--- config.mk ---
export PLATFORM = asap7
export DESIGN_NAME = rom_reader_flat
export DESIGN_NICKNAME = d
export VERILOG_FILES = /design/src/rtl/rom_reader_if.sv /design/src/rtl/rom_reader.sv /design/src/flat_wrapper.sv
export SDC_FILE = /design/constraint.sdc
export NUM_CORES = 1
export LEC_CHECK = 0
export BUFFER_PORTS_ARGS = -buffer_cell BUFx2_ASAP7_75t_R
export CORE_MARGIN = 1
export CORE_UTILIZATION = 30
export CORNER = TC
export CTS_CLUSTER_SIZE = 28
export DETAILED_ROUTE_END_ITERATION = 12
export GPL_TIMING_DRIVEN = 1
export PLACE_DENSITY = 0.59
export REMOVE_ABC_BUFFERS = 1
export SLEW_MARGIN = 5
export SYNTH_ARGS = -nofsm -noshare
export SYNTH_HDL_FRONTEND = slang
export SYNTH_SLANG_ARGS = --single-unit
--- constraint.sdc ---
# times in ps, capacitances in fF
create_clock -name clk -period 401 [get_ports clk]
set_input_delay 0 -clock clk [delete_from_list [all_inputs] [get_ports clk]]
set_output_delay 0 -clock clk [all_outputs]
set_load 1 [all_outputs]
--- src/rtl/rom_reader_if.sv ---
// Command and output-stream bundle for rom_reader.
// Handshake rule for both channels: a transfer happens on a rising clk edge where
// valid and ready are both high; the sender keeps valid and its payload stable
// until that edge, and ready may depend on valid combinationally.
interface rom_reader_if #(
    parameter int WIDTH = 8,
    parameter int AW    = 12
);
    logic             cmd_valid;
    logic             cmd_ready;
    logic [AW-1:0]    cmd_base;
    logic [AW:0]      cmd_cnt;
    logic             out_valid;
    logic             out_ready;
    logic [WIDTH-1:0] out_dat;
    logic             out_last;

    // Control logic / stream consumer side.
    modport master (
        output cmd_valid, cmd_base, cmd_cnt, out_ready,
        input  cmd_ready, out_valid, out_dat, out_last
    );

    // rom_reader side.
    modport slave (
        input  cmd_valid, cmd_base, cmd_cnt, out_ready,
        output cmd_ready, out_valid, out_dat, out_last
    );
endinterface

--- src/rtl/rom_reader.sv ---
// Read sequencer for the lookup ROM: takes a (base, count) command, issues one
// ROM read per cycle under a 2-credit rule and streams the words out through a
// 2-entry buffer whose head register drives out_dat/out_last directly.
module rom_reader #(
    parameter  int WIDTH = 8,
    parameter  int DEPTH = 4096,
    localparam int AW    = $clog2(DEPTH)
) (
    input  logic             clk,
    input  logic             rst,
    rom_reader_if.slave      bus,
    output logic             rom_ren_o,
    output logic [AW-1:0]    rom_adr_o,
    input  logic [WIDTH-1:0] rom_dat_i,
    output logic             busy_o,
    output logic [1:0]       state_o,
    output logic [1:0]       occ_o
);
    typedef enum logic [1:0] {
        S_IDLE  = 2'd0,
        S_RUN   = 2'd1,
        S_DRAIN = 2'd2
    } state_t;

    state_t           state_q, state_d;
    logic [AW-1:0]    adr_q, adr_d;
    logic [AW:0]      rem_q, rem_d;
    logic             infl_q, infl_last_q;
    logic             hd_valid_q, hd_valid_d;
    logic             hd_last_q, hd_last_d;
    logic [WIDTH-1:0] hd_dat_q, hd_dat_d;
    logic             s1_valid_q, s1_valid_d;
    logic             s1_last_q, s1_last_d;
    logic [WIDTH-1:0] s1_dat_q, s1_dat_d;

    logic       pop;
    logic       ren;
    logic       cmd_hs;
    logic [1:0] occ;

    // Occupancy counts a read in flight as already holding a buffer slot, so a
    // returning word always has somewhere to land.
    assign occ    = {1'b0, hd_valid_q} + {1'b0, s1_valid_q} + {1'b0, infl_q};
    assign pop    = hd_valid_q && bus.out_ready;
    assign ren    = !rst && (state_q == S_RUN) && (rem_q != '0) && ((occ < 2'd2) || pop);
    assign cmd_hs = !rst && (state_q == S_IDLE) && bus.cmd_valid;

    // State register.
    always_ff @(posedge clk) begin
        if (rst) state_q <= S_IDLE;
        else     state_q <= state_d;
    end

    // Next-state: zero-length commands are accepted but never leave IDLE.
    always_comb begin
        state_d = state_q;
        case (state_q)
            S_IDLE:  if (cmd_hs && (bus.cmd_cnt != '0)) state_d = S_RUN;
            S_RUN:   if (ren && (rem_q == (AW+1)'(1))) state_d = S_DRAIN;
            S_DRAIN: if (pop && hd_last_q) state_d = S_IDLE;
            default: state_d = S_IDLE;
        endcase
    end

    // Outputs decoded from state and the buffer head register.
    always_comb begin
        bus.cmd_ready = (state_q == S_IDLE) && !rst;
        busy_o        = (state_q != S_IDLE);
        rom_ren_o     = ren;
        rom_adr_o     = adr_q;
        bus.out_valid = hd_valid_q;
        bus.out_dat   = hd_dat_q;
        bus.out_last  = hd_last_q;
        state_o       = state_q;
        occ_o         = occ;
    end

    // Address/remaining-count update; the address wraps at DEPTH-1 even when
    // DEPTH is not a power of two.
    always_comb begin
        adr_d = adr_q;
        rem_d = rem_q;
        if (cmd_hs) begin
            adr_d = bus.cmd_base;
            rem_d = bus.cmd_cnt;
        end else if (ren) begin
            adr_d = (adr_q == AW'(DEPTH - 1)) ? '0 : adr_q + AW'(1);
            rem_d = rem_q - (AW+1)'(1);
        end
    end

    // Two-slot buffer: the head is the output register, s1 only fills when a
    // word returns while the head is held by backpressure.
    always_comb begin
        hd_valid_d = hd_valid_q;
        hd_last_d  = hd_last_q;
        hd_dat_d   = hd_dat_q;
        s1_valid_d = s1_valid_q;
        s1_last_d  = s1_last_q;
        s1_dat_d   = s1_dat_q;
        if (hd_valid_q && !pop) begin
            if (infl_q) begin
                s1_valid_d = 1'b1;
                s1_last_d  = infl_last_q;
                s1_dat_d   = rom_dat_i;
            end
        end else if (s1_valid_q) begin
            hd_valid_d = 1'b1;
            hd_last_d  = s1_last_q;
            hd_dat_d   = s1_dat_q;
            s1_valid_d = infl_q;
            s1_last_d  = infl_last_q;
            s1_dat_d   = rom_dat_i;
        end else if (infl_q) begin
            hd_valid_d = 1'b1;
            hd_last_d  = infl_last_q;
            hd_dat_d   = rom_dat_i;
        end else begin
            hd_valid_d = 1'b0;
            hd_last_d  = 1'b0;
        end
    end

    // Datapath registers; reset also forgets any read still in flight.
    always_ff @(posedge clk) begin
        if (rst) begin
            adr_q       <= '0;
            rem_q       <= '0;
            infl_q      <= 1'b0;
            infl_last_q <= 1'b0;
            hd_valid_q  <= 1'b0;
            hd_last_q   <= 1'b0;
            hd_dat_q    <= '0;
            s1_valid_q  <= 1'b0;
            s1_last_q   <= 1'b0;
            s1_dat_q    <= '0;
        end else begin
            adr_q       <= adr_d;
            rem_q       <= rem_d;
            infl_q      <= ren;
            infl_last_q <= ren && (rem_q == (AW+1)'(1));
            hd_valid_q  <= hd_valid_d;
            hd_last_q   <= hd_last_d;
            hd_dat_q    <= hd_dat_d;
            s1_valid_q  <= s1_valid_d;
            s1_last_q   <= s1_last_d;
            s1_dat_q    <= s1_dat_d;
        end
    end
endmodule

--- src/flat_wrapper.sv ---
// flat-port wrapper written by rule: the top's interface ports become plain ports
module rom_reader_flat 
#(
    parameter  int WIDTH = 8,
    parameter  int DEPTH = 4096,
    localparam int AW    = $clog2(DEPTH)
)
  (clk, rst, rom_ren_o, rom_adr_o, rom_dat_i, busy_o, state_o, occ_o, bus_cmd_valid, bus_cmd_base, bus_cmd_cnt, bus_out_ready, bus_cmd_ready, bus_out_valid, bus_out_dat, bus_out_last);
  rom_reader_if #(.WIDTH(WIDTH), .AW((12))) bus_i ();
  input  logic clk;
  input  logic rst;
  output logic rom_ren_o;
  output logic [AW-1:0] rom_adr_o;
  input  logic [WIDTH-1:0] rom_dat_i;
  output logic busy_o;
  output logic [1:0] state_o;
  output logic [1:0] occ_o;
  input wire logic [$bits(bus_i.cmd_valid)-1:0] bus_cmd_valid;
  input wire logic [$bits(bus_i.cmd_base)-1:0] bus_cmd_base;
  input wire logic [$bits(bus_i.cmd_cnt)-1:0] bus_cmd_cnt;
  input wire logic [$bits(bus_i.out_ready)-1:0] bus_out_ready;
  output wire logic [$bits(bus_i.cmd_ready)-1:0] bus_cmd_ready;
  output wire logic [$bits(bus_i.out_valid)-1:0] bus_out_valid;
  output wire logic [$bits(bus_i.out_dat)-1:0] bus_out_dat;
  output wire logic [$bits(bus_i.out_last)-1:0] bus_out_last;
  assign bus_i.cmd_valid = bus_cmd_valid;
  assign bus_i.cmd_base = bus_cmd_base;
  assign bus_i.cmd_cnt = bus_cmd_cnt;
  assign bus_i.out_ready = bus_out_ready;
  assign bus_cmd_ready = bus_i.cmd_ready;
  assign bus_out_valid = bus_i.out_valid;
  assign bus_out_dat = bus_i.out_dat;
  assign bus_out_last = bus_i.out_last;
  rom_reader #(.WIDTH(WIDTH), .DEPTH(DEPTH)) u_core (.clk(clk), .rst(rst), .bus(bus_i), .rom_ren_o(rom_ren_o), .rom_adr_o(rom_adr_o), .rom_dat_i(rom_dat_i), .busy_o(busy_o), .state_o(state_o), .occ_o(occ_o));
endmodule
# Word level (Yosys, flattened, before mapping)
# Cells that the tools add are included.
# classes
addsub	4
magnitude_cmp	1
n_eq_ne	8
n_mux	23
n_bitwise	1
reduce_logical	23
# op_table
cell	count
$mux 12	3
$mux 8	4
$mux 13	2
$reduce_bool 13->1	2
$eq 13x1->1 const B	1
$sub 13x1->13 const B	1
$add 12x1->12 const B	1
$eq 12x12->1 const B	1
$logic_and 1x1->1	10
$mux 1	10
$reduce_bool 2->1	4
$mux 2	3
$pmux 2 s3	1
$ne 2x1->1 const B	2
$ne 2x2->1 const B	2
$reduce_and 2->1	2
$reduce_and 3->1	1
$add 1x1->2	1
$add 2x1->2	1
$eq 2x1->1 const B	1
$eq 2x2->1 const B	1
$logic_not 1->1	2
$logic_not 2->1	1
$lt 2x2->1 const B	1
2 further kinds	2
# totals
ff_bits	49
inputBits	37

# Depth between registers and ports, before layout
# logic_depth
depth_word	8
mapped_depth	9
ltp_nobuf	7

# Least setup slack after synthesis
# OpenSTA, ideal clock, no wires.
# synth_timing
kind	reg-to-reg
startpoint	register u_core.s1_valid_q
endpoint	register u_core.adr_q[3], in the netlist u_core.rom_adr_o[3]
setup_time_ps	20.0
arrival_time_ps	318.9
path_slack_ps	62.2
path_stages_with_launch	9
path_buffers	1
synth_period_minus_slack_ps	338.8
cell_sequence	DFFHQNx1 -> BUFx2 -> INVx1 -> FAx1 -> AOI21x1 -> OR3x2 -> INVx3 -> AND5x1 -> OA31x2
# synth_between
elab_chain_len	6
# synth_lines
element	line_no	rtl
start, declared	rom_reader.sv:32	logic s1_valid_q, s1_valid_d;
start signal, assigned	rom_reader.sv:145	s1_valid_q <= s1_valid_d;
$add 1x1->2	rom_reader.sv:43	assign occ = {1'b0, hd_valid_q} + {1'b0, s1_valid_q} + {1'b0, infl_q};
$add 2x1->2	rom_reader.sv:43	
$lt 2x2->1	rom_reader.sv:45	assign ren = !rst && (state_q == S_RUN) && (rem_q != '0) && ((occ < 2'd2) || pop);
$logic_or 1x1->1	rom_reader.sv:45	
$logic_and 1x1->1	rom_reader.sv:45	
$reduce_bool 2->1 (no line)	n/a	
end signal, assigned	rom_reader.sv:138	adr_q <= adr_d;
end, declared	rom_reader.sv:26	logic [AW-1:0] adr_q, adr_d;
# Every way passes these cells.
# A chain may end at the register's enable or synchronous reset.

# Final worst setup path
# layout_timing
startpoint	register u_core.infl_q
endpoint	output rom_ren_o
# layout_between
elab_chain_len	4
# layout_lines
element	line_no	rtl
start, declared	rom_reader.sv:28	logic infl_q, infl_last_q;
start signal, assigned	rom_reader.sv:140	infl_q <= ren;
$add 2x1->2	rom_reader.sv:43	
$lt 2x2->1	rom_reader.sv:45	
$logic_or 1x1->1	rom_reader.sv:45	
$logic_and 1x1->1	rom_reader.sv:45	
end, declared	flat_wrapper.sv:12	output logic rom_ren_o;
# Every way passes these cells.

==> results.toml <==
[yosys]
synth_seq_cells = 49
synth_area_um2 = 40.4
yosysUniqueCellTypes = 35
synthFlopType = "DFFHQNx1"
syn_area_per_cell_um2 = 0.127
ys_seq_area_share_pct = 35.4
yosys_warnings = 1
synthCells = 317
synthArstFlopShare_pct = 0

[routing]
routedWlPerCell_um = 1.85
detail-route-antenna-nets = 0
routed_wl_um = 984
vias_per_cell = 6.66
firstDrtPassIters = 4
first_iter_violations = 80
via_count = 3550
drc = 0

[cells_and_area]
n_antenna_cell = 0
area_delta_synth_final_pct = 30.9
fin_util_pct = 40.4
layout-drive-gt1-share_pct = 45.9
fill_cells = 681
finish.net_count = 486

[power_and_ir_drop]
power_switching_uw = 124
power_frac_seq_pct = 45.1
comb_power_share_pct = 29.0
p_int_uw = 272
swShare_pct = 31.3
clkPwrFrac_pct = 25.9
ir_drop_uv = 1740
p_leak_uw = 0.0452
powerDensity_nw_per_um2 = 7480

[clock_network]
cts_max_path_buffers = 2
clk_pin_slew_worst_paths_ps = 31
numCtsBuffers = 5
cts_root_buffer = "BUFx4"
clkLatencyLatePin_ps = 60
ctsHoldBuffers = 76
cts_setup_buffers = 0
cts_resized = 0
htree_levels = 2
cts_sinks = 49
cts_tree = "done"

[critical_path]
critPathTopFamily = "buffers and inverters"
cpMaxStageDelayCell = "DFFHQNx1"
crit_chain = "INVx1 -> FAx1 -> AOI21x1 -> OR3x2 -> INVx3 -> BUFx2"
cp.arrival_ps = 354
path_max_fanout = 19
worst-path-buf-inv = 3
max_stage_delay_ps = 69
critical_path_class = "reg2out"
endpoint_kind = "output port"
cp.required_ps = 401
cp-start-kind = "flip-flop"

[placed_design]
place_hpwl_um = 690
io_buffers = 65
pre_cts_slack_ps = 50.6
place.gp.congestion = 0.539

[hold_path]
hold_path_class = "in2reg"

[sta]
hold_violations = 1
max_freq_ghz = 2.82
period_needed_ps = 354
skew_ps = 4.37
timing.final.ws_setup_ps = 46.7
period_share_pct = 88.4
relSlewSlack_pct = 53.8
whs_ps = -0.0453
finalSetupViolations = 0
final_max_slew_viol_count = 0
grt_setup_unrepaired = "false"
tightest_slew_ps = 148

[global_routing]
grt-ovfl-total = 0
grt_pass1_wl_um = 1580
track_usage_pct = 6.62
grt_max_degree = 24
grt_pass1_vias = 3377

[run_status]
status = "complete, but fails checks"
violations = "negative hold slack"

[floorplanning]
core_um2 = 131
fp.dieW_um = 13.6
rows = 42
io_pins = 66
die_area_um2 = 185
initial_utilization_pct = 30.8
die_h_um = 13.6

[job]
max_cap_viol_count = 0
-- power groups by stage --
stage                     clock network (µW)  registers, µW  logic (µW)
after floorplan                            0            183        72.0
after global placement                     0            184        99.8
after detailed placement                   0            185         100
after CTS                                103            178         114
after global routing                     108            179         121
final                                    102            178         115
-- through the flow --
stage / power, µW / area (µm²) / hold WS, ps / TNS [ps] / instances
2_1_floorplan: 255 / 38.6 / -5.29 / -8.92 / 295
3_3_place_gp: 284 / 46.2 / 28.5 / 0 / 449
3_5_place_dp: 285 / 46.2 / 28.8 / 0 / 449
4_1_cts: 396 / 52.9 / 0.175 / 0 / 533
5_1_grt: 408 / 52.9 / 0.273 / 0 / 533
6_report: 396 / 52.9 / -0.0453 / 0 / 533
-- placed cells by master, fill, tap and decap left out, types with 3 or more instances in the layout --
| master | instances |
|---|---|
| AND4x1 | 13 |
| OR3x1 | 13 |
| OR4x1 | 9 |
| INVx1 | 39 |
| AND3x1 | 15 |
| OR2x2 | 3 |
| AO32x1 | 12 |
| BUFx3 | 5 |
| OA21x2 | 9 |
| DFFHQNx1 | 49 |
| AND5x1 | 5 |
| AOI21x1 | 10 |
| AND2x2 | 9 |
| AOI211x1 | 12 |
| BUFx4 | 5 |
| NAND2x1 | 29 |
| BUFx2 | 141 |
| NOR2x1 | 8 |
| OA211x2 | 22 |
| AO21x1 | 12 |
| AO221x1 | 6 |
-- layout make-up --
type	count	area, µm²	share of cell area (%)
multi-input cells	204	22.4	42.4
flip-flops and latches	49	14.3	27.0
repair buffers	146	10.7	20.3
well taps	84	2.45	4.63
inverters	42	1.90	3.58
clock buffers	6	0.948	1.79
clock inverters	2	0.175	0.331
-- cell families after synthesis --
group                    synth area share, %
buffers and inverters                   9.13
adder cells (fa/ha/maj)                0.830
AO/OA/AOI/OAI                           27.2
AND/OR/NAND/NOR                         27.5
flip-flops                              35.4
-- worst paths after layout --
check / start / end / slack (ps) / cells past startpoint
worst max-delay path: u_core.infl_q / rom_ren_o / 47 / 6
worst min-delay path: bus_cmd_cnt[4] / u_core.rem_q[4] / -0.05 / 4
worst max register to register: u_core.infl_q / u_core.rom_adr_o[3] / 49 / 7
worst min register to register: u_core.bus.out_dat[6] / u_core.bus.out_dat[6] / 58 / 1
-- tightest hold or removal path: cells and delay by family --
kind	cells	cell delay, ps
buffers and inverters	2	34
AO/OA/AOI/OAI	2	43
-- flip-flops by register name, summed over array words and instances, names as in the netlist --
name,cells
u_core.s1_last_q,1
u_core.bus.out_valid,1
u_core.infl_q,1
u_core.rem_q,13
u_core.state_o,2
u_core.bus.out_dat,8
u_core.infl_last_q,1
u_core.s1_dat_q,8
u_core.bus.out_last,1
u_core.rom_adr_o,12
u_core.s1_valid_q,1
-- cell usage after synthesis (2+ instances only) --
| master | n | area [µm²] |
|---|---|---|
| OR3x1 | 13 | 1.14 |
| AND5x2 | 2 | 0.583 |
| INVx1 | 39 | 1.71 |
| DFFHQNx1 | 49 | 14.3 |
| AOI22x1 | 2 | 0.292 |
| AO32x1 | 12 | 1.40 |
| AO221x1 | 6 | 0.875 |
| AND2x2 | 9 | 0.787 |
| OR5x1 | 2 | 0.233 |
| AO21x1 | 12 | 1.05 |
| NAND2x1 | 29 | 2.54 |
| NOR2x1 | 8 | 0.700 |
| BUFx6f | 2 | 0.292 |
| BUFx2 | 17 | 1.24 |
| BUFx3 | 3 | 0.262 |
| OA21x2 | 9 | 0.919 |
| OR4x1 | 9 | 0.919 |
| NOR3x1 | 2 | 0.321 |
| INVx2 | 2 | 0.117 |
| AOI21x1 | 10 | 1.17 |
| OA211x2 | 22 | 2.57 |
| AND4x1 | 13 | 1.33 |
| NAND3x1 | 2 | 0.321 |
| AND3x1 | 15 | 1.31 |
| AND5x1 | 5 | 0.583 |
| AOI211x1 | 12 | 2.10 |
| OR2x2 | 3 | 0.262 |
-- routing by layer --
layer / vias to the layer above / wire [µm] / GRT usage (%)
M1: 1417 / - / -
M2: 1906 / 410 / 15.7
M3: 200 / 442 / 12.5
M4: 27 / 108 / 2.50
M5: 0 / 23 / 1.54
M6: 0 / 0 / 0
M7: - / 0 / 0
Power figures use the tool's default switching activity.
